The PDK used here is ASAP7 with modified .lib files: the timing, capacitance and power values were changed, while the .lef, .gds and wire RC files are unchanged. All results below are for the modified .lib, and differ from what the original PDK gives.

`src/rtl/div_seq_ctrl_if.sv`:
```
// Request/response bundle between the execute stage and the divide sequencer.
// master = execute stage (issues requests, consumes results),
// slave  = div_seq_ctrl.
interface div_seq_ctrl_if #(
  parameter int XLEN = 64
);
  logic            req_valid;
  logic            req_ready;
  logic [3:0]      req_op;
  logic            req_word;
  logic [XLEN-1:0] req_a;
  logic [XLEN-1:0] req_b;
  logic            resp_valid;
  logic            resp_ready;
  logic [XLEN-1:0] resp_result;
  logic [2:0]      resp_status;

  modport master (
    output req_valid, req_op, req_word, req_a, req_b, resp_ready,
    input  req_ready, resp_valid, resp_result, resp_status
  );

  modport slave (
    input  req_valid, req_op, req_word, req_a, req_b, resp_ready,
    output req_ready, resp_valid, resp_result, resp_status
  );
endinterface

```
`src/rtl/div_seq_ctrl.sv`:
```
// Divide sequencer for DIV/DIVU/REM/REMU (64-bit and W forms).
// Special cases are classified at accept and answered in one cycle; all other
// cases run a radix-2 restoring divide, one quotient bit per cycle, followed
// by a sign fix-up cycle.
// Optional build macro: DIV_EARLY_OUT_EN -- when defined, zero-dividend and
// divisor-larger-than-dividend cases also take the one-cycle fast path.
module div_seq_ctrl #(
  parameter int XLEN = 64
) (
  input  logic          clk,
  input  logic          rst,
  input  logic          flush,
  div_seq_ctrl_if.slave bus,
  output logic          busy
);

  localparam int CW = $clog2(XLEN);

  // md_op_t codes handled here
  localparam logic [3:0] OP_DIV  = 4'd4;
  localparam logic [3:0] OP_DIVU = 4'd5;
  localparam logic [3:0] OP_REM  = 4'd6;
  localparam logic [3:0] OP_REMU = 4'd7;

  // div_status_t codes
  localparam logic [2:0] ST_NONE          = 3'd0;
  localparam logic [2:0] ST_ZERO_DIVISOR  = 3'd1;
  localparam logic [2:0] ST_OVERFLOW      = 3'd2;
  localparam logic [2:0] ST_ZERO_DIVIDEND = 3'd3;
  localparam logic [2:0] ST_SHORT_DIV     = 3'd4;

  // FSM encoding
  localparam logic [1:0] S_IDLE  = 2'd0;
  localparam logic [1:0] S_CALC  = 2'd1;
  localparam logic [1:0] S_FIXUP = 2'd2;
  localparam logic [1:0] S_DONE  = 2'd3;

  // W-form results are sign-extended from bit 31
  function automatic logic [XLEN-1:0] sext_word(input logic [XLEN-1:0] x,
                                                input logic w);
    return w ? {{(XLEN-32){x[31]}}, x[31:0]} : x;
  endfunction

  logic [1:0]      state;
  logic [CW-1:0]   cnt;
  logic [XLEN-1:0] result_q;
  logic [2:0]      status_q;

  // Iteration datapath and per-operation flags
  logic [XLEN-1:0] rem_q;
  logic [XLEN-1:0] quo_q;
  logic [XLEN-1:0] abs_b_q;
  logic            word_q;
  logic            op_rem_q;
  logic            neg_quo_q;
  logic            neg_rem_q;

  // Accept-time decode
  logic            accept;
  logic            op_ok;
  logic            op_signed;
  logic            op_rem;
  logic [XLEN-1:0] a_ext;
  logic [XLEN-1:0] b_ext;
  logic            a_neg;
  logic            b_neg;
  logic [XLEN-1:0] abs_a;
  logic [XLEN-1:0] abs_b;
  logic [XLEN-1:0] min_val;
  logic            fast_hit;
  logic [2:0]      fast_status;
  logic [XLEN-1:0] fast_q;
  logic [XLEN-1:0] fast_r;
  logic [XLEN-1:0] fast_res;

  // Iteration / fix-up combinational terms
  logic [XLEN:0]   rem_shift;
  logic [XLEN:0]   diff;
  logic [XLEN-1:0] quo_fix;
  logic [XLEN-1:0] rem_fix;
  logic [XLEN-1:0] fixup_res;

  assign bus.req_ready  = (state == S_IDLE) && !flush;
  assign bus.resp_valid = (state == S_DONE);
  assign bus.resp_result = result_q;
  assign bus.resp_status = status_q;
  assign busy   = (state != S_IDLE);
  assign accept = bus.req_valid && bus.req_ready;

  // Operand preparation and fast-path classification of the incoming request
  always_comb begin
    // NOTE: every output of this block gets a default first so no path leaves
    // a variable unassigned, which would otherwise infer a latch.
    op_ok       = 1'b0;
    op_signed   = 1'b0;
    op_rem      = 1'b0;
    fast_hit    = 1'b1;
    fast_status = ST_NONE;
    fast_q      = '0;
    fast_r      = '0;

    case (bus.req_op)
      OP_DIV:  begin op_ok = 1'b1; op_signed = 1'b1;                 end
      OP_DIVU: begin op_ok = 1'b1;                                   end
      OP_REM:  begin op_ok = 1'b1; op_signed = 1'b1; op_rem = 1'b1;  end
      OP_REMU: begin op_ok = 1'b1; op_rem = 1'b1;                    end
      default: ;
    endcase

    if (bus.req_word) begin
      a_ext = op_signed ? sext_word(bus.req_a, 1'b1)
                        : {{(XLEN-32){1'b0}}, bus.req_a[31:0]};
      b_ext = op_signed ? sext_word(bus.req_b, 1'b1)
                        : {{(XLEN-32){1'b0}}, bus.req_b[31:0]};
      min_val = {{(XLEN-31){1'b1}}, 31'b0};
    end else begin
      a_ext   = bus.req_a;
      b_ext   = bus.req_b;
      min_val = {1'b1, {(XLEN-1){1'b0}}};
    end

    a_neg = op_signed && a_ext[XLEN-1];
    b_neg = op_signed && b_ext[XLEN-1];
    abs_a = a_neg ? -a_ext : a_ext;
    abs_b = b_neg ? -b_ext : b_ext;

    if (!op_ok) begin
      fast_status = ST_NONE;
    end else if (b_ext == '0) begin
      fast_status = ST_ZERO_DIVISOR;
      fast_q      = '1;
      fast_r      = a_ext;
    end else if (op_signed && (a_ext == min_val) && (b_ext == '1)) begin
      fast_status = ST_OVERFLOW;
      fast_q      = a_ext;
`ifdef DIV_EARLY_OUT_EN
    end else if (abs_a == '0) begin
      fast_status = ST_ZERO_DIVIDEND;
    end else if (abs_b > abs_a) begin
      fast_status = ST_SHORT_DIV;
      fast_r      = a_ext;
`endif
    end else begin
      fast_hit = 1'b0;
    end

    fast_res = sext_word(op_rem ? fast_r : fast_q, bus.req_word);
  end

  // One restoring step and the final sign fix-up
  always_comb begin
    rem_shift = {rem_q, quo_q[XLEN-1]};
    diff      = rem_shift - {1'b0, abs_b_q};
    quo_fix   = neg_quo_q ? -quo_q : quo_q;
    rem_fix   = neg_rem_q ? -rem_q : rem_q;
    fixup_res = sext_word(op_rem_q ? rem_fix : quo_fix, word_q);
  end

  // Control: FSM, iteration counter and the registered response
  always_ff @(posedge clk) begin
    // NOTE: state is updated with non-blocking assignments so every register
    // here samples the pre-edge values, independent of statement order.
    if (rst) begin
      state    <= S_IDLE;
      cnt      <= '0;
      result_q <= '0;
      status_q <= ST_NONE;
    end else if (flush) begin
      state <= S_IDLE;
    end else begin
      case (state)
        S_IDLE: begin
          if (accept) begin
            if (fast_hit) begin
              result_q <= fast_res;
              status_q <= fast_status;
              state    <= S_DONE;
            end else begin
              cnt      <= bus.req_word ? CW'(31) : CW'(XLEN-1);
              status_q <= ST_NONE;
              state    <= S_CALC;
            end
          end
        end
        S_CALC: begin
          cnt <= cnt - 1'b1;
          if (cnt == '0) state <= S_FIXUP;
        end
        S_FIXUP: begin
          result_q <= fixup_res;
          state    <= S_DONE;
        end
        S_DONE: begin
          if (bus.resp_ready) state <= S_IDLE;
        end
        default: state <= S_IDLE;
      endcase
    end
  end

  // Divide datapath: operand capture at accept, one shift/subtract per CALC cycle
  always_ff @(posedge clk) begin
    // NOTE: these registers carry no reset; they are always loaded at accept
    // before being read, and the FSM alone decides when their contents matter.
    if (state == S_IDLE && accept) begin
      rem_q     <= '0;
      // W forms shift the 32-bit dividend to the top so its MSB enters first
      quo_q     <= bus.req_word ? (abs_a << 32) : abs_a;
      abs_b_q   <= abs_b;
      word_q    <= bus.req_word;
      op_rem_q  <= op_rem;
      neg_quo_q <= op_signed && (a_neg ^ b_neg);
      neg_rem_q <= a_neg;
    end else if (state == S_CALC) begin
      if (!diff[XLEN]) begin
        rem_q <= diff[XLEN-1:0];
        quo_q <= {quo_q[XLEN-2:0], 1'b1};
      end else begin
        rem_q <= rem_shift[XLEN-1:0];
        quo_q <= {quo_q[XLEN-2:0], 1'b0};
      end
    end
  end

endmodule
```
`src/flat_wrapper.sv`:
```
// flat-port wrapper written by rule: the top's interface ports become plain ports
module div_seq_ctrl_flat 
#(
  parameter int XLEN = 64
)
  (clk, rst, flush, busy, bus_req_valid, bus_req_op, bus_req_word, bus_req_a, bus_req_b, bus_resp_ready, bus_req_ready, bus_resp_valid, bus_resp_result, bus_resp_status);
  div_seq_ctrl_if #(.XLEN(XLEN)) bus_i ();
  input  logic clk;
  input  logic rst;
  input  logic flush;
  output logic busy;
  input wire logic [$bits(bus_i.req_valid)-1:0] bus_req_valid;
  input wire logic [$bits(bus_i.req_op)-1:0] bus_req_op;
  input wire logic [$bits(bus_i.req_word)-1:0] bus_req_word;
  input wire logic [$bits(bus_i.req_a)-1:0] bus_req_a;
  input wire logic [$bits(bus_i.req_b)-1:0] bus_req_b;
  input wire logic [$bits(bus_i.resp_ready)-1:0] bus_resp_ready;
  output wire logic [$bits(bus_i.req_ready)-1:0] bus_req_ready;
  output wire logic [$bits(bus_i.resp_valid)-1:0] bus_resp_valid;
  output wire logic [$bits(bus_i.resp_result)-1:0] bus_resp_result;
  output wire logic [$bits(bus_i.resp_status)-1:0] bus_resp_status;
  assign bus_i.req_valid = bus_req_valid;
  assign bus_i.req_op = bus_req_op;
  assign bus_i.req_word = bus_req_word;
  assign bus_i.req_a = bus_req_a;
  assign bus_i.req_b = bus_req_b;
  assign bus_i.resp_ready = bus_resp_ready;
  assign bus_req_ready = bus_i.req_ready;
  assign bus_resp_valid = bus_i.resp_valid;
  assign bus_resp_result = bus_i.resp_result;
  assign bus_resp_status = bus_i.resp_status;
  div_seq_ctrl #(.XLEN(XLEN)) u_core (.clk(clk), .rst(rst), .flush(flush), .bus(bus_i), .busy(busy));
endmodule
```
`config.mk`:
```
export PLATFORM = asap7
export DESIGN_NAME = div_seq_ctrl_flat
export DESIGN_NICKNAME = d
export VERILOG_FILES = /design/src/rtl/div_seq_ctrl_if.sv /design/src/rtl/div_seq_ctrl.sv /design/src/flat_wrapper.sv
export SDC_FILE = /design/constraint.sdc
export NUM_CORES = 1
export LEC_CHECK = 0
export ABC_AREA = 1
export BC_NLDM_LIB_FILES = /design/modified/asap7sc7p5t_AO_RVT_FF_nldm_211120.lib /design/modified/asap7sc7p5t_INVBUF_RVT_FF_nldm_220122.lib /design/modified/asap7sc7p5t_OA_RVT_FF_nldm_211120.lib /design/modified/asap7sc7p5t_SIMPLE_RVT_FF_nldm_211120.lib /design/modified/asap7sc7p5t_SEQ_RVT_FF_nldm_220123.lib
export BUFFER_PORTS_ARGS = -buffer_cell BUFx2_ASAP7_75t_R
export CAP_MARGIN = 20
export CORE_MARGIN = 0.5
export CORE_UTILIZATION = 35
export CORNER = BC
export CTS_CLUSTER_DIAMETER = 5
export CTS_CLUSTER_SIZE = 30
export DETAILED_ROUTE_END_ITERATION = 6
export PLACE_DENSITY = 0.62
export RECOVER_POWER = 25
export SLEW_MARGIN = 20
export SYNTH_ARGS = -nofsm -noshare
export SYNTH_HDL_FRONTEND = slang
export SYNTH_SLANG_ARGS = --single-unit
export TNS_END_PERCENT = 1
```
`constraint.sdc`:
```
# times in ps, capacitances in fF
create_clock -name clk -period 530 [get_ports clk]
set_input_delay 53 -clock clk [delete_from_list [all_inputs] [get_ports clk]]
set_output_delay 53 -clock clk [all_outputs]
set_load 5 [all_outputs]
```
`asap7_excerpts/config.mk`:
```
# Excerpt of asap7/config.mk
# The design's config.mk overrides what is set with ?=.
export DONT_USE_CELLS          = *x1p*_ASAP7* *xp*_ASAP7*
export DONT_USE_CELLS          += SDF* ICG*
export IO_PLACER_H             ?= M4
export IO_PLACER_V             ?= M5
export PLACE_DENSITY ?= 0.60
export MIN_ROUTING_LAYER       ?= M2
export MIN_CLK_ROUTING_LAYER   ?= M4
export MAX_ROUTING_LAYER       ?= M7
```
`asap7_excerpts/tech.lef`:
```
# Excerpt of asap7/lef/asap7_tech_1x_201209.lef
LAYER M2
  TYPE ROUTING ;
  DIRECTION HORIZONTAL ;
  WIDTH 0.018 ;
  PITCH 0.045 0.036 ;
END M2
LAYER M3
  TYPE ROUTING ;
  DIRECTION VERTICAL ;
  PITCH 0.036 ;
  WIDTH 0.018 ;
END M3
LAYER M4
  TYPE ROUTING ;
  DIRECTION HORIZONTAL ;
  PITCH 0.048 ;
  WIDTH 0.024 ;
END M4
LAYER M5
  TYPE ROUTING ;
  DIRECTION VERTICAL ;
  PITCH 0.048 ;
  WIDTH 0.024 ;
END M5
LAYER M6
  TYPE ROUTING ;
  DIRECTION HORIZONTAL ;
  PITCH 0.064 ;
  WIDTH 0.032 ;
END M6
LAYER M7
  TYPE ROUTING ;
  DIRECTION VERTICAL ;
  PITCH 0.064 ;
  WIDTH 0.032 ;
  TYPE ROUTING ;
  DIRECTION VERTICAL ;
END M7
# Excerpt of asap7/lef/asap7sc7p5t_28_R_1x_220121a.lef
SITE asap7sc7p5t
  CLASS CORE ;
  SIZE 0.054 BY 0.270 ;
END asap7sc7p5t
```
`asap7_excerpts/setRC.tcl`:
```
# Excerpt of asap7/setRC.tcl
# Resistance in kohm and capacitance in fF, per um of wire. Final timing uses extracted values instead.
set_layer_rc -layer M2 -resistance 4.62311E-02 -capacitance 1.84542E-01
set_layer_rc -layer M3 -resistance 3.63251E-02 -capacitance 1.53955E-01
set_layer_rc -layer M4 -resistance 2.03083E-02 -capacitance 1.89434E-01
set_layer_rc -layer M5 -resistance 1.93005E-02 -capacitance 1.71593E-01
set_layer_rc -layer M6 -resistance 1.18619E-02 -capacitance 1.76146E-01
set_layer_rc -layer M7 -resistance 1.25311E-02 -capacitance 1.47030E-01
set_wire_rc -signal -resistance 3.23151E-02 -capacitance 1.73323E-01
set_wire_rc -clock -resistance 5.13971E-02 -capacitance 1.44549E-01
```
`asap7_excerpts/modified/cells.lib`:
```
/* modified .lib (not the original values) */
/* Excerpt of the modified library that the flow read. It holds, for a selection of cell families,
   the type with the most total area after synthesis of run 1. It also covers part of the worst
   setup path after layout of run 1. Delay tables are given for some arcs of that path, cut to the
   rows and columns near its slews and loads. Of an arc's conditions, only those that set its delay
   on the path are kept. Further tables are examples, with their first few index points only. Units
   and nominal conditions, the same in each file, are given once. Everything else is left out. */
/* /design/modified/asap7sc7p5t_AO_RVT_FF_nldm_211120.lib (modified) */
library (asap7sc7p5t_AO_RVT_FF_nldm_211120) {
  delay_model : table_lookup;
  capacitive_load_unit (1,ff);
  leakage_power_unit : "1pW";
  time_unit : "1ps";
  voltage_unit : "1V";
  input_threshold_pct_fall : 50;
  input_threshold_pct_rise : 50;
  nom_voltage : 0.77;
  output_threshold_pct_fall : 50;
  output_threshold_pct_rise : 50;
  slew_lower_threshold_pct_fall : 10;
  slew_lower_threshold_pct_rise : 10;
  slew_upper_threshold_pct_fall : 90;
  slew_upper_threshold_pct_rise : 90;
  lu_table_template (delay_template_7x7_x1) {
    variable_1 : input_net_transition;
    variable_2 : total_output_net_capacitance;
  }
  cell (AO21x1_ASAP7_75t_R) {
    area : 0.08748;
    leakage_power () {
      value : 64.7919;
    }
    pin (Y) {
      direction : output;
      function : "(A1 * A2) + (B)";
      max_capacitance : 46.08;
      timing () {
        related_pin : "B";
        timing_sense : positive_unate;
        timing_type : combinational;
        when : "(!A1 * A2)";
        cell_fall (delay_template_7x7_x1) {
          index_1 ("40, 80");
          index_2 ("0.72, 1.44");
          values ( \
            "25.9115, 28.6833", \
            "31.7395, 34.644" \
          );
        }
      }
    }
    pin (A1) {
      direction : input;
      capacitance : 0.440206;
    }
    pin (A2) {
      direction : input;
      capacitance : 0.450263;
    }
    pin (B) {
      direction : input;
      capacitance : 0.450469;
    }
  }
}
/* /design/modified/asap7sc7p5t_INVBUF_RVT_FF_nldm_220122.lib (modified) */
library (asap7sc7p5t_INVBUF_RVT_FF_nldm_211120) {
  lu_table_template (delay_template_7x7_x1) {
    variable_1 : input_net_transition;
    variable_2 : total_output_net_capacitance;
  }
  cell (BUFx2_ASAP7_75t_R) {
    area : 0.0729;
    leakage_power () {
      value : 87.8484;
    }
    pin (Y) {
      direction : output;
      function : "A";
      max_capacitance : 92.16;
      timing () {
        related_pin : "A";
        timing_sense : positive_unate;
        timing_type : combinational;
        cell_rise (delay_template_7x7_x1) {
          index_1 ("80, 160, 320");
          index_2 ("11.52, 23.04, 46.08, 92.16");
          values ( \
            "34.066, 47.123, 72.9684, 124.574", \
            "39.5885, 52.559, 78.2155, 129.648", \
            "46.2279, 59.3535, 85.1165, 136.26" \
          );
        }
      }
    }
    pin (A) {
      direction : input;
      capacitance : 0.542419;
    }
  }
  cell (INVx1_ASAP7_75t_R) {
    area : 0.04374;
    leakage_power () {
      value : 32.29;
    }
    pin (Y) {
      direction : output;
      function : "!A";
      max_capacitance : 46.08;
      timing () {
        related_pin : "A";
        timing_sense : negative_unate;
        timing_type : combinational;
        cell_rise (delay_template_7x7_x1) {
          index_1 ("10, 20");
          index_2 ("11.52, 23.04, 46.08");
          values ( \
            "31.0372, 57.5355, 110.631", \
            "34.0663, 60.5028, 113.57" \
          );
        }
      }
    }
    pin (A) {
      direction : input;
      capacitance : 0.540136;
    }
  }
}
/* /design/modified/asap7sc7p5t_OA_RVT_FF_nldm_211120.lib (modified) */
library (asap7sc7p5t_OA_RVT_FF_nldm_211120) {
  lu_table_template (delay_template_7x7_x1) {
    variable_1 : input_net_transition;
    variable_2 : total_output_net_capacitance;
  }
  power_lut_template (power_template_7x7_x1) {
    variable_1 : input_transition_time;
    variable_2 : total_output_net_capacitance;
  }
  cell (OAI21x1_ASAP7_75t_R) {
    area : 0.11664;
    leakage_power () {
      value : 58.6077;
    }
    pin (Y) {
      direction : output;
      function : "(!A1 * !A2) + (!B)";
      max_capacitance : 46.08;
      timing () {
        related_pin : "A1";
        timing_sense : negative_unate;
        timing_type : combinational;
        cell_rise (delay_template_7x7_x1) {
          index_1 ("5, 10");
          index_2 ("0.72, 1.44");
          values ( \
            "6.328, 7.91823", \
            "7.5775, 9.14278" \
          );
        }
      }
      internal_power () {
        related_pin : "B";
        when : "(!A1 * A2)";
        rise_power (power_template_7x7_x1) {
          index_1 ("5, 10");
          index_2 ("0.72, 1.44");
          values ( \
            "0.407981, 0.41587", \
            "0.39853, 0.40329" \
          );
        }
      }
    }
    pin (A1) {
      direction : input;
      capacitance : 1.23921;
    }
    pin (A2) {
      direction : input;
      capacitance : 1.07892;
    }
    pin (B) {
      direction : input;
      capacitance : 1.37889;
    }
  }
}
/* /design/modified/asap7sc7p5t_SIMPLE_RVT_FF_nldm_211120.lib (modified) */
library (asap7sc7p5t_SIMPLE_RVT_FF_nldm_250407) {
  lu_table_template (delay_template_7x7) {
    variable_1 : input_net_transition;
    variable_2 : total_output_net_capacitance;
  }
  power_lut_template (power_template_7x7) {
    variable_1 : input_transition_time;
    variable_2 : total_output_net_capacitance;
  }
  cell (AND2x2_ASAP7_75t_R) {
    area : 0.08748;
    cell_leakage_power : 95.959;
    leakage_power () {
      value : 95.959;
    }
    pin (Y) {
      direction : output;
      function : "(A * B)";
      max_capacitance : 92.16;
      timing () {
        related_pin : "A";
        timing_sense : positive_unate;
        timing_type : combinational;
        cell_fall (delay_template_7x7) {
          index_1 ("40, 80");
          index_2 ("1.44, 2.88");
          values ( \
            "33.3585, 36.4933", \
            "43.2782, 46.6746" \
          );
        }
      }
    }
    pin (A) {
      direction : input;
      capacitance : 0.441111;
    }
    pin (B) {
      direction : input;
      capacitance : 0.450069;
    }
  }
  cell (MAJx2_ASAP7_75t_R) {
    area : 0.13122;
    cell_leakage_power : 90.0204;
    leakage_power () {
      value : 90.0204;
    }
    pin (Y) {
      direction : output;
      function : "(A * B) + (A * C) + (B * C)";
      max_capacitance : 92.16;
      timing () {
        related_pin : "A";
        timing_sense : positive_unate;
        timing_type : combinational;
        cell_rise (delay_template_7x7) {
          index_1 ("5, 10, 20");
          index_2 ("1.44, 2.88, 5.76");
          values ( \
            "12.7268, 14.6958, 18.0642", \
            "13.8329, 15.7989, 19.1591", \
            "16.021, 17.9811, 21.3334" \
          );
        }
      }
    }
    pin (A) {
      direction : input;
      capacitance : 0.508269;
    }
    pin (B) {
      direction : input;
      capacitance : 0.963039;
    }
    pin (C) {
      direction : input;
      capacitance : 0.829336;
    }
  }
  cell (NAND2x1_ASAP7_75t_R) {
    area : 0.08748;
    cell_leakage_power : 60.6089;
    leakage_power () {
      value : 60.6089;
    }
    pin (Y) {
      direction : output;
      function : "(!A) + (!B)";
      max_capacitance : 46.08;
      timing () {
        related_pin : "B";
        timing_sense : negative_unate;
        timing_type : combinational;
        cell_rise (delay_template_7x7) {
          index_1 ("20, 40");
          index_2 ("5.76, 11.52");
          values ( \
            "27.7704, 44.7324", \
            "35.394, 52.4507" \
          );
        }
      }
      internal_power () {
        related_pin : "B";
        rise_power (power_template_7x7) {
          index_1 ("5, 10, 20");
          index_2 ("0.72, 1.44");
          values ( \
            "0.204604, 0.223698", \
            "0.186611, 0.203177", \
            "0.18025, 0.19016" \
          );
        }
      }
    }
    pin (A) {
      direction : input;
      capacitance : 0.776866;
    }
    pin (B) {
      direction : input;
      capacitance : 0.777996;
    }
  }
  cell (NOR2x1_ASAP7_75t_R) {
    area : 0.08748;
    cell_leakage_power : 39.4507;
    leakage_power () {
      value : 39.4507;
    }
    pin (Y) {
      direction : output;
      function : "(!A * !B)";
      max_capacitance : 46.08;
      timing () {
        related_pin : "B";
        timing_sense : negative_unate;
        timing_type : combinational;
        cell_fall (delay_template_7x7) {
          index_1 ("40, 80, 160");
          index_2 ("2.88, 5.76, 11.52");
          values ( \
            "21.4079, 30.5529, 45.3469", \
            "27.6687, 39.7842, 58.27", \
            "35.9296, 51.82, 76.3151" \
          );
        }
      }
    }
    pin (A) {
      direction : input;
      capacitance : 1.05676;
    }
    pin (B) {
      direction : input;
      capacitance : 1.07106;
    }
  }
  cell (OR4x1_ASAP7_75t_R) {
    area : 0.10206;
    cell_leakage_power : 56.6808;
    leakage_power () {
      value : 56.6808;
    }
    pin (Y) {
      direction : output;
      function : "(A) + (B) + (C) + (D)";
      max_capacitance : 46.08;
      timing () {
        related_pin : "A";
        timing_sense : positive_unate;
        timing_type : combinational;
        cell_rise (delay_template_7x7) {
          index_1 ("5, 10, 20");
          index_2 ("0.72, 1.44");
          values ( \
            "9.06219, 10.9333", \
            "10.357, 12.2304", \
            "12.1419, 14.0526" \
          );
        }
      }
    }
    pin (A) {
      direction : input;
      capacitance : 0.56496;
    }
    pin (B) {
      direction : input;
      capacitance : 0.527735;
    }
    pin (C) {
      direction : input;
      capacitance : 0.526607;
    }
    pin (D) {
      direction : input;
      capacitance : 0.542181;
    }
  }
  cell (TIELOx1_ASAP7_75t_R) {
    area : 0.04374;
    cell_leakage_power : 1.09006;
    leakage_power () {
      value : 1.09006;
    }
    pin (L) {
      direction : output;
      function : "0";
    }
  }
  cell (XOR2x2_ASAP7_75t_R) {
    area : 0.16038;
    cell_leakage_power : 118.29;
    leakage_power () {
      value : 118.29;
    }
    pin (Y) {
      direction : output;
      function : "(A * !B) + (!A * B)";
      max_capacitance : 92.16;
      timing () {
        related_pin : "A";
        timing_sense : non_unate;
        timing_type : combinational;
        cell_rise (delay_template_7x7) {
          index_1 ("5, 10, 20");
          index_2 ("1.44, 2.88");
          values ( \
            "20.8891, 23.227", \
            "22.216, 24.5576", \
            "24.5237, 26.8672" \
          );
        }
      }
    }
    pin (A) {
      direction : input;
      capacitance : 0.707036;
    }
    pin (B) {
      direction : input;
      capacitance : 0.768035;
    }
  }
}
/* /design/modified/asap7sc7p5t_SEQ_RVT_FF_nldm_220123.lib (modified) */
library (asap7sc7p5t_SEQ_RVT_FF_nldm_220123) {
  lu_table_template (delay_template_7x7) {
    variable_1 : input_net_transition;
    variable_2 : total_output_net_capacitance;
  }
  power_lut_template (passive_power_template_7x1) {
    variable_1 : input_transition_time;
  }
  cell (DFFHQNx1_ASAP7_75t_R) {
    area : 0.2916;
    leakage_power () {
      value : 180.838;
    }
    pin (QN) {
      direction : output;
      function : "IQN";
      max_capacitance : 46.08;
      timing () {
        related_pin : "CLK";
        timing_sense : non_unate;
        timing_type : rising_edge;
        cell_fall (delay_template_7x7) {
          index_1 ("5, 10, 20");
          index_2 ("5.76, 11.52");
          values ( \
            "36.3064, 46.9462", \
            "37.4069, 48.0362", \
            "39.3601, 50.0112" \
          );
        }
      }
    }
    pin (CLK) {
      direction : input;
      capacitance : 0.354967;
      internal_power () {
        when : "(!D * !QN)";
        fall_power (passive_power_template_7x1) {
          index_1 ("5, 10");
          values ( \
            "0.437963, 0.434428" \
          );
        }
      }
    }
    pin (D) {
      direction : input;
      capacitance : 0.422518;
    }
    ff (IQN,IQNN) {
      clocked_on : "CLK";
      next_state : "!D";
    }
  }
}
```
(results with the modified .lib)
== Cells and area after synthesis of run 1, for the excerpt's cell types ==
{| class="wikitable"
|+ Instances and area
! library cell !! number !! area (sq um)
|-
| DFFHQNx1 || 270 || 78.732
|-
| NAND2x1 || 722 || 63.161
|-
| OAI21x1 || 537 || 62.636
|-
| NOR2x1 || 504 || 44.090
|-
| INVx1 || 619 || 27.075
|-
| AO21x1 || 292 || 25.544
|-
| XOR2x2 || 158 || 25.340
|-
| BUFx2 || 184 || 13.414
|-
| AND2x2 || 79 || 6.911
|-
| OR4x1 || 59 || 6.022
|-
| MAJx2 || 23 || 3.018
|-
| TIELOx1 || 1 || 0.044
|-
| types not in the excerpt (31) || 970 || 123.580
|-
| total || 4,418 || 479.565
|}

== Worst setup path after layout of run 1, arc by arc ==
Loads are pin plus wire capacitance. Wire resistance can move a delay away from a plain table lookup.

* Path type: register -> register
* Launch clock arrival: 69.5 ps

{| class="wikitable"
|+ Arcs
! library cell !! pins !! edges !! input wire delay (ps) !! slew at the input (ps) !! load capacitance (fF) !! arc delay (ps)
|-
| DFFHQNx1 || CLK -> QN || rise -> fall || 0.0 || 7.7 || 8.18 || 40.7
|-
| NAND2x1 || B -> Y || fall -> rise || 1.2 || 38.2 || 7.19 || 38.2
|-
| NOR2x1 || B -> Y || rise -> fall || 2.0 || 58.2 || 4.59 || 29.8
|-
| BUFx2 || A -> Y || fall -> fall || 1.6 || 40.8 || 23.99 || 34.3
|-
| AND2x2 || A -> Y || fall -> fall || 7.5 || 64.9 || 1.87 || 40.5
|-
| INVx1 || A -> Y || fall -> rise || 0.0 || 15.1 || 39.57 || 86.3
|-
| BUFx2 || A -> Y || rise -> rise || 19.5 || 234.0 || 34.66 || 57.8
|-
| NOR2x1 || A -> Y || rise -> fall || 22.6 || 120.8 || 2.75 || 34.2
|-
| AO21x1 || B -> Y || fall -> fall || 1.0 || 41.7 || 0.49 || 25.3
|}

* Arrival: 512.0 ps
* Required time: 586.8 ps
* Path slack: 74.8 ps

(results with the modified .lib)
==> flow_summary.toml, run 1 <==
[logic_synthesis]
synthesis.nets = 4557
ys_seq_elements = 270
ys_seq_area_share_pct = 16.4
synthAdderAreaFrac_pct = 0.672
synth_area_um2 = 480
synth.distinct_cells = 43
synth_comb_area_leader = "compound AO/OA/AOI/OAI gates"
ys_warn_count = 1
synth_xor_area_share_pct = 8.66
synth-async-reset-ratio_pct = 0
synthCells = 4418
synth-compound-area-share_pct = 32.7
avgSynthCellArea_um2 = 0.109
ys.flop_type = "DFFHQNx1"
synth_simple_gate_area_share_pct = 31.9

[critical_path]
rrSetupSlack_ps = 75
critPathMaxFanout = 40
critical_path_class = "reg2reg"
critPathLaunchType = "register"
cp_data_arrival_time_ps = 512
crit_required_ps = 587
slowest_delay_ps = 86
path_cells = "NAND2x1, NOR2x1, BUFx2, AND2x2, INVx1, BUFx2, NOR2x1, AO21x1"
cp-end-kind = "register"
cp_slowest_cell = "INVx1"

[routing]
drt-total-wl_um = 15600
wl_per_cell_um = 3.19
vias = 39298
firstDrtPassIters = 4
drc = 0
ant_nets = 0
first_iter_violations = 597
via_per_inst = 8.06

[die]
top_level_ports = 208
die_area_um2 = 1450
die_h_um = 38.0
coreArea_um2 = 1360
die_width_um = 38.0
start_util_pct = 35.4
row_count = 136

[sta]
finClkSkew_ps = 14.2
fmax_ghz = 2.20
tightest_slew_ps = 235
final.period_utilization_pct = 85.9
period_needed_ps = 455
setup_violations = 0
setup-tns-final_ps = 0
max-slew-margin-rel_pct = 26.6
maxSlewViolCount = 0
rsz0062_at_grt = "no"
hold_ws_ps = 6.92
finalHoldViolations = 0

[clocking]
clk_latency_ps = 72
cts-root-buf = "BUFx8"
cts_tree = "built"
cts_buffer_depth = 3
cts.sinks = 270
hold_buffers = 1
numCtsBuffers = 52
post-cts-setup-buffers = 0
clk_pin_slew_ps = 8
htreeDepth = 2
postCtsResizedCells = 0

[global_route]
grt_max_degree = 103
grt_usage_pct = 12.6
overflow = 0
grt_pass1_vias = 33801
grt_pass1_wl_um = 21900

[power_and_ir_drop]
power_leakage_uw = 0.289
comb_power_share_pct = 68.3
p_switching_uw = 4010
power_density_nw_per_um2 = 13900
p_int_uw = 3160
peakVddDrop_mv = 5.56
finalPower_uw = 7170
clkPwrFrac_pct = 16.7
swShare_pct = 55.9
pwr-share-seq_pct = 14.9

[cells_and_area]
fin_nets = 4628
antenna_cells = 0
drive_above_1_share_pct = 22.3
fillers = 6911
syn_to_final_growth_pct = 7.85

[placement]
gp_congestion = 0.666
io_buffers = 206
post-dp-hpwl_um = 12800

[hold_path]
hp-class = "in2reg"

[run]
maxCapViolations = 0

[run_status]
status = "complete, no violations"
final timing paths:
check | startpoint | endpoint | cells after the start
min | bus_req_b[0] | u_core.abs_b_q[0] | 2
min reg2reg | u_core.rem_q[60] | u_core.rem_q[60] | 1
max reg2reg | u_core.state[0] | u_core.abs_b_q[8] | 8
max | u_core.state[0] | u_core.abs_b_q[8] | 8
layer usage:
layer  track usage, %  wire [um]  up-vias
M3               24.4       7200     2717
M7                  0          0        -
M6                  0         64        0
M1                  -          -    14531
M4               5.84       2210      357
M5               1.70        320       20
M2               29.4       5770    21673
stage by stage:
| step | instances | instance area [um2] | util (%) | setup WS [ps] |
|---|---|---|---|---|
| 3_3_place_gp | 4774 | 491 | 36.2 | 97.4 |
| 3_5_place_dp | 4775 | 491 | 36.2 | 92.3 |
| 4_1_cts | 4874 | 517 | 38.2 | 155 |
| 2_1_floorplan | 4418 | 480 | - | 232 |
| 6_report | 4874 | 517 | 38.1 | 74.8 |
| 5_1_grt | 4874 | 517 | 38.1 | 75.5 |
registers in the layout (all words and copies together), names as in the netlist:
signal / cells
u_core.abs_b_q: 64
u_core.word_q: 1
u_core.neg_rem_q: 1
u_core.quo_q: 64
u_core.bus.resp_status: 2
u_core.bus.resp_result: 64
u_core.rem_q: 64
u_core.state: 2
u_core.cnt: 6
u_core.op_rem_q: 1
u_core.neg_quo_q: 1
critical path, delay by kind of cell, from the launching register on:
family	cells	cell delay (ps)
buf+inv	3	178
flops	1	41
compound gates	1	25
simple gates	4	143
placed cells by master, fill, tap and decap left out, types with 31 or more instances in the layout:
cell type and instances:
OA21x2 199, NOR3x1 31, AOI21x1 179, INVx1 619, BUFx2 211, AO21x1 291
DFFHQNx1 270, NAND2x1 722, XOR2x2 158, OAI22x1 99, AND2x2 79, OAI21x1 537
NOR2x1 502, AOI22x1 34, OR2x2 34, OR4x1 59, AND3x1 39, BUFx16f 47
XNOR2x2 101, NAND3x1 82
cell type report:
| cell class | instances | area [um2] | area share [%] |
|---|---|---|---|
| clock buffers | 59 | 18.4 | 3.55 |
| clock inverters | 39 | 8.14 | 1.57 |
| inverters | 628 | 27.7 | 5.35 |
| multi-input cells | 3286 | 355 | 68.6 |
| flip-flops and latches | 270 | 78.7 | 15.2 |
| well taps | 341 | 9.94 | 1.92 |
| tie cells | 1 | 0.0437 | 0.00846 |
| repair buffers | 250 | 19.7 | 3.81 |
cells in the mapped netlist, types with 2 or more instances:
library cell	count	area (um2)
NOR3x1	31	4.97
BUFx4f	5	0.583
OAI21x1	537	62.6
OR3x1	6	0.525
AND2x2	79	6.91
BUFx5	2	0.233
OA211x2	23	2.68
NAND2x2	22	3.21
AOI221x1	14	2.86
AO22x1	5	0.656
AOI21x1	179	20.9
BUFx2	184	13.4
AOI22x1	34	4.96
BUFx3	30	2.62
AO21x1	292	25.5
INVx2	7	0.408
OR5x1	13	1.52
BUFx12f	2	0.525
BUFx6f	9	1.31
NAND3x1	83	13.3
AND3x1	39	3.41
OA21x2	199	20.3
AOI211x1	3	0.525
OAI22x1	99	14.4
NOR2x2	5	0.729
NOR2x1	504	44.1
XOR2x2	158	25.3
OR2x2	34	2.97
INVx1	619	27.1
MAJx2	23	3.02
AO221x1	8	1.17
NAND3x2	4	1.17
NAND2x1	722	63.2
OR4x1	59	6.02
DFFHQNx1	270	78.7
AND4x1	8	0.816
XNOR2x2	101	16.2
power groups by stage:
| stage | clock [uW] | combinational, uW | sequential (uW) |
|---|---|---|---|
| after floorplan | 0 | 4360 | 875 |
| after global placement | 0 | 4820 | 1070 |
| after detailed placement | 0 | 4840 | 1070 |
| after CTS | 1200 | 4850 | 1060 |
| after global routing | 1240 | 5080 | 1080 |
| final | 1200 | 4900 | 1070 |
kinds of logic (layout without fill, tap and decap cells):
family | after synthesis | after routing
flip-flops | 270 | 270
buffers and inverters | 861 | 976
adder cells (fa/ha/maj) | 24 | 24
AND/OR/NAND/NOR | 1609 | 1609
XOR/XNOR | 259 | 259
other | 1 | 1
AO/OA/AOI/OAI | 1394 | 1394
Note: power is estimated with default switching activity, not from simulation.
==> inputs of run 2 (changes only) <==
--- a/config.mk
+++ b/config.mk
@@ -6,16 +6,17 @@
 export NUM_CORES = 1
 export LEC_CHECK = 0
 export ABC_AREA = 1
+export ABC_CLOCK_PERIOD_IN_PS = 530
 export BC_NLDM_LIB_FILES = /design/modified/asap7sc7p5t_AO_RVT_FF_nldm_211120.lib /design/modified/asap7sc7p5t_INVBUF_RVT_FF_nldm_220122.lib /design/modified/asap7sc7p5t_OA_RVT_FF_nldm_211120.lib /design/modified/asap7sc7p5t_SIMPLE_RVT_FF_nldm_211120.lib /design/modified/asap7sc7p5t_SEQ_RVT_FF_nldm_220123.lib
 export BUFFER_PORTS_ARGS = -buffer_cell BUFx2_ASAP7_75t_R
 export CAP_MARGIN = 20
 export CORE_MARGIN = 0.5
-export CORE_UTILIZATION = 35
+export CORE_UTILIZATION = 55
 export CORNER = BC
 export CTS_CLUSTER_DIAMETER = 5
 export CTS_CLUSTER_SIZE = 30
 export DETAILED_ROUTE_END_ITERATION = 6
-export PLACE_DENSITY = 0.62
+export PLACE_DENSITY = 0.84
 export RECOVER_POWER = 25
 export SLEW_MARGIN = 20
 export SYNTH_ARGS = -nofsm -noshare
(results with the modified .lib)
==> flow_summary.toml, run 2 (same netlist as run 1, synthesis figures left out) <==
[cells_and_area]
syn_to_final_growth_pct = 6.11
final_cells = 4784
fin_nets = 4615
fillers = 4453
drive_above_1_share_pct = 21.8
mostFrequentLayoutCell = "NAND2x1"
layout_common_cells = "722 x NAND2x1, 621 x INVx1, 537 x OAI21x1"
antenna_cells = 0
seq_area_um2 = 78.7
multi_input_area_um2 = 355

[routing]
wl_per_cell_um = 2.92
drc = 0
firstDrtPassIters = 4
ant_nets = 0
via_per_inst = 8.29
drt-total-wl_um = 14000
first_iter_violations = 711
vias = 39674

[global_route]
grt_max_degree = 88
overflow = 0
grt_pass1_wl_um = 20200
grt_usage_pct = 17.6
grt_pass1_vias = 34199

[clocking]
cts-root-buf = "BUFx8"
numCtsBuffers = 44
clk_pin_slew_ps = 7
postCtsResizedCells = 0
cts.sinks = 270
cts_tree = "built"
hold_buffers = 0
cts_buffer_depth = 3
htreeDepth = 2
clk_latency_ps = 64
post-cts-setup-buffers = 0

[die]
coreArea_um2 = 868
row_count = 109
top_level_ports = 208
die_area_um2 = 932
die_width_um = 30.5
start_util_pct = 55.3
die_h_um = 30.5

[power_and_ir_drop]
p_switching_uw = 3920
clkPwrFrac_pct = 14.3
comb_power_share_pct = 70.2
p_int_uw = 3030
power_density_nw_per_um2 = 13600
swShare_pct = 56.4
power_leakage_uw = 0.284
peakVddDrop_mv = 8.08
pwr-share-seq_pct = 15.5

[placement]
gp_congestion = 0.698
io_buffers = 206
post-dp-hpwl_um = 11400
pre_cts_ws_ps = 101
dpl.cell_count = 4701

[critical_path]
critPathLaunchType = "register"
critical_path.startpoint = "u_core.state[0]"
reg2reg_from = "u_core.state[0]"
critPathMaxFanout = 42
slowest_delay_ps = 108
critical_path_buf_inv_count = 4
path_cells = "NAND2x1, NOR2x1, BUFx2, AND2x2, INVx1, BUFx2, AO221x1, AO21x1, OAI21x1, INVx1"
rrSetupSlack_ps = 103
cp_data_arrival_time_ps = 480
cp_slowest_cell = "INVx1"
critical-path-top-delay-family = "buffers and inverters"
crit_required_ps = 584
regToRegEndpoint = "u_core.quo_q[34]"
reg2reg_depth = 10
cp-end-kind = "register"
critical_path_class = "reg2reg"

[sta]
finalHoldViolations = 0
tightest_slew_ps = 270
setup_violations = 0
fmax_ghz = 2.34
rsz0062_at_grt = "no"
setup-tns-final_ps = 0
period_needed_ps = 427
maxSlewViolCount = 0
max-slew-margin-rel_pct = 15.6
layout_setup_ws_ps = 103
finClkSkew_ps = 9.11
final.period_utilization_pct = 80.5

[hold_path]
min_to = "u_core.state[0]"
hp-class = "in2reg"
hold_path_depth = 3
holdCritStartpoint = "flush"

[run_status]
status = "finished, violations left"
violations = "capacitance limit"

[run]
maxCapViolations = 1
## run 2: changes by cell type in the layout (fill, tap and decap cells not counted), moves of 2 or more
cell and change:
BUFx16f -6, BUFx6f -5, CKINVDCx5p33 -4, CKINVDCx8 -4, BUFx2 -3, INVx4 -3
BUFx24 -2, BUFx3 +2, CKINVDCx10 +2, INVx1 +2, INVx11 +2
## run 2: power by group through the flow
| stage | sequential [uW] | combinational (uW) | clock (uW) |
|---|---|---|---|
| 6_report | 1080 | 4880 | 992 |
| 5_1_grt | 1080 | 5030 | 1020 |
| 4_1_cts | 1070 | 4790 | 987 |
| 3_5_place_dp | 1070 | 4770 | 0 |
| 3_3_place_gp | 1070 | 4720 | 0 |
| 2_1_floorplan | 875 | 4360 | 0 |
## run 2: per-stage QoR
step	total power (uW)	area [um2]	hold WS [ps]	utilization, %
floorplan	5240	480	27.3	-
CTS	6840	508	3.08	58.6
global route	7140	509	3.79	58.6
global placement	5800	488	29.1	56.2
finish	6940	509	6.50	58.6
detailed placement	5840	488	29.1	56.2
## run 2: tightest hold or removal path: stages
cell and delay (ps):
BUFx2 11, OR3x1 10, INVx1 3
## run 2: layout make-up
| type | count | share of cell area [%] |
|---|---|---|
| Multi-Input combinational cell | 3286 | 69.7 |
| Tap cell | 273 | 1.56 |
| Clock buffer | 50 | 2.96 |
| Tie cell | 1 | 0.00860 |
| Inverter | 628 | 5.44 |
| Timing Repair Buffer | 245 | 3.80 |
| Sequential cell | 270 | 15.5 |
| Clock inverter | 31 | 1.07 |
## run 2: worst max path at each step
stage                     cells after the start  slack, ps                         end
after floorplan                              16        232  u_core.bus.resp_result[12]
after global placement                       16        106  u_core.bus.resp_result[41]
after detailed placement                     16        101  u_core.bus.resp_result[42]
after CTS                                    16        164  u_core.bus.resp_result[42]
after global routing                         10         94            u_core.quo_q[34]
final                                        10        103            u_core.quo_q[34]
## run 2: routing by layer
| layer | track usage [%] | vias up | wire [um] |
|---|---|---|---|
| M4 | 9.69 | 471 | 2700 |
| M5 | 3.53 | 28 | 453 |
| M3 | 33.7 | 3666 | 6370 |
| M1 | - | 14496 | - |
| M6 | 0.334 | 0 | 52 |
| M2 | 39.1 | 21013 | 4400 |
| M7 | 0 | - | 0 |
==> inputs of run 3 (changes only) <==
--- a/config.mk
+++ b/config.mk
@@ -6,7 +6,7 @@
 export NUM_CORES = 1
 export LEC_CHECK = 0
 export ABC_AREA = 1
-export ABC_CLOCK_PERIOD_IN_PS = 530
+export ABC_CLOCK_PERIOD_IN_PS = 370
 export BC_NLDM_LIB_FILES = /design/modified/asap7sc7p5t_AO_RVT_FF_nldm_211120.lib /design/modified/asap7sc7p5t_INVBUF_RVT_FF_nldm_220122.lib /design/modified/asap7sc7p5t_OA_RVT_FF_nldm_211120.lib /design/modified/asap7sc7p5t_SIMPLE_RVT_FF_nldm_211120.lib /design/modified/asap7sc7p5t_SEQ_RVT_FF_nldm_220123.lib
 export BUFFER_PORTS_ARGS = -buffer_cell BUFx2_ASAP7_75t_R
 export CAP_MARGIN = 20
@@ -16,7 +16,7 @@
 export CTS_CLUSTER_DIAMETER = 5
 export CTS_CLUSTER_SIZE = 30
 export DETAILED_ROUTE_END_ITERATION = 6
-export PLACE_DENSITY = 0.84
+export PLACE_DENSITY = 0.87
 export RECOVER_POWER = 25
 export SLEW_MARGIN = 20
 export SYNTH_ARGS = -nofsm -noshare
==> constraint.sdc (replaced) <==
# times in ps, capacitances in fF
create_clock -name clk -period 370 [get_ports clk]
set_input_delay 37 -clock clk [delete_from_list [all_inputs] [get_ports clk]]
set_output_delay 37 -clock clk [all_outputs]
set_load 5 [all_outputs]
(results with the modified .lib)
==> flow_summary.toml, run 3 (same netlist as run 1, synthesis figures left out) <==
[power_and_ir_drop]
power_leakage_uw = 0.288
peakVddDrop_mv = 12.5
power_density_nw_per_um2 = 19300

[die]
top_level_ports = 208
die_width_um = 30.5
die_area_um2 = 932
coreArea_um2 = 868
start_util_pct = 55.3
row_count = 109
die_h_um = 30.5

[placement]
io_buffers = 206
gp_congestion = 0.721
post-dp-hpwl_um = 11400
dpl.cell_count = 4739

[cells_and_area]
layout_common_cells = "722 x NAND2x1, 620 x INVx1, 537 x OAI21x1"
drive_above_1_share_pct = 22.5
fin_nets = 4652
final_cells = 4819
fillers = 4153
seq_area_um2 = 78.7
antenna_cells = 0
multi_input_area_um2 = 355
syn_to_final_growth_pct = 6.62
mostFrequentLayoutCell = "NAND2x1"

[sta]
tightest_slew_ps = 245
final.period_utilization_pct = 97.6
finClkSkew_ps = 7.91
rsz0062_at_grt = "no"
maxSlewViolCount = 0
fmax_ghz = 2.77
setup_violations = 0
finalHoldViolations = 0
hold_ws_ps = 2.88
period_needed_ps = 361
max-slew-margin-rel_pct = 23.6
setup-tns-final_ps = 0

[critical_path]
rrSetupSlack_ps = 9
critPathLaunchType = "register"
crit_required_ps = 419
critPathMaxFanout = 43
cp_data_arrival_time_ps = 410
cp-end-kind = "register"
critical_path_class = "reg2reg"

[routing]
via_per_inst = 8.35
wl_per_cell_um = 2.91
drc = 0
m3_wirelength_um = 6550
wl_m4_um = 2700
first_iter_violations = 790
drt-total-wl_um = 14000
firstDrtPassIters = 4
vias = 40234
ant_nets = 0
drt-m2-wl_um = 4310

[global_route]
grt_pass1_wl_um = 20300
overflow = 0
grt_pass1_vias = 34624
grt_max_degree = 77
grt_usage_pct = 17.6

[run_status]
status = "complete, no violations"

[clocking]
cts_tree = "built"
cts-root-buf = "BUFx8"
hold_buffers = 2
clk_latency_ps = 62
clk_pin_slew_ps = 7
cts.sinks = 270
numCtsBuffers = 41
htreeDepth = 2
post-cts-setup-buffers = 0
postCtsResizedCells = 0
cts_buffer_depth = 3

[run]
maxCapViolations = 0

[hold_path]
hp-class = "in2reg"
run 3: cell types whose count changed in the layout (fill, tap and decap cells not counted), moves of 2 or more:
cell	before	now
INVx11	2	0
BUFx6f	8	16
BUFx2	208	211
CKINVDCx10	3	1
CKINVDCx5p33	3	7
BUFx3	27	56
run 3: layer usage:
metal	vias to the layer above	part of all wire, %	global-route usage, %
M4	499	19	9.56
M2	21213	31	38.7
M3	3909	47	34.6
M1	14569	-	-
M7	-	0	0
M6	0	0.47	0.0955
M5	44	3.0	3.25
run 3: per-stage QoR:
step	total power (uW)	utilization (%)	cell area, um2	worst slack, ps
2_1_floorplan	7500	-	480	88.4
4_1_cts	9710	58.9	511	27.8
5_1_grt	10100	58.9	511	8.60
3_5_place_dp	8370	56.7	492	16.5
3_3_place_gp	8290	56.7	492	18.7
6_report	9870	58.9	511	8.76
run 3: worst max-delay path, stage by stage, from the launching register on:
cell and delay, ps:
DFFHQNx1 40, NAND2x1 35, NOR2x1 31, AND2x2 34
INVx1 98, BUFx2 63, OA21x2 24
run 3: layout make-up:
| type | count | area share [%] |
|---|---|---|
| Clock inverter | 27 | 0.850 |
| Multi-Input combinational cell | 3286 | 69.3 |
| Inverter | 628 | 5.41 |
| Clock buffer | 49 | 2.88 |
| Timing Repair Buffer | 285 | 4.55 |
| Tap cell | 273 | 1.56 |
| Tie cell | 1 | 0.00855 |
| Sequential cell | 270 | 15.4 |
run 3: where the power goes:
| part | switching (uW) | internal (uW) |
|---|---|---|
| clock | 551 | 771 |
| sequential | 521 | 980 |
| combinational | 4500 | 2550 |
| total | 5570 | 4300 |
run 3: worst paths after layout:
kind                    startpoint            endpoint  cells after the start
setup / recovery   u_core.state[0]   u_core.abs_b_q[0]                      6
hold / removal       bus_req_b[22]  u_core.abs_b_q[22]                      3
setup reg to reg   u_core.state[0]   u_core.abs_b_q[0]                      6
hold reg to reg   u_core.rem_q[60]    u_core.rem_q[60]                      1
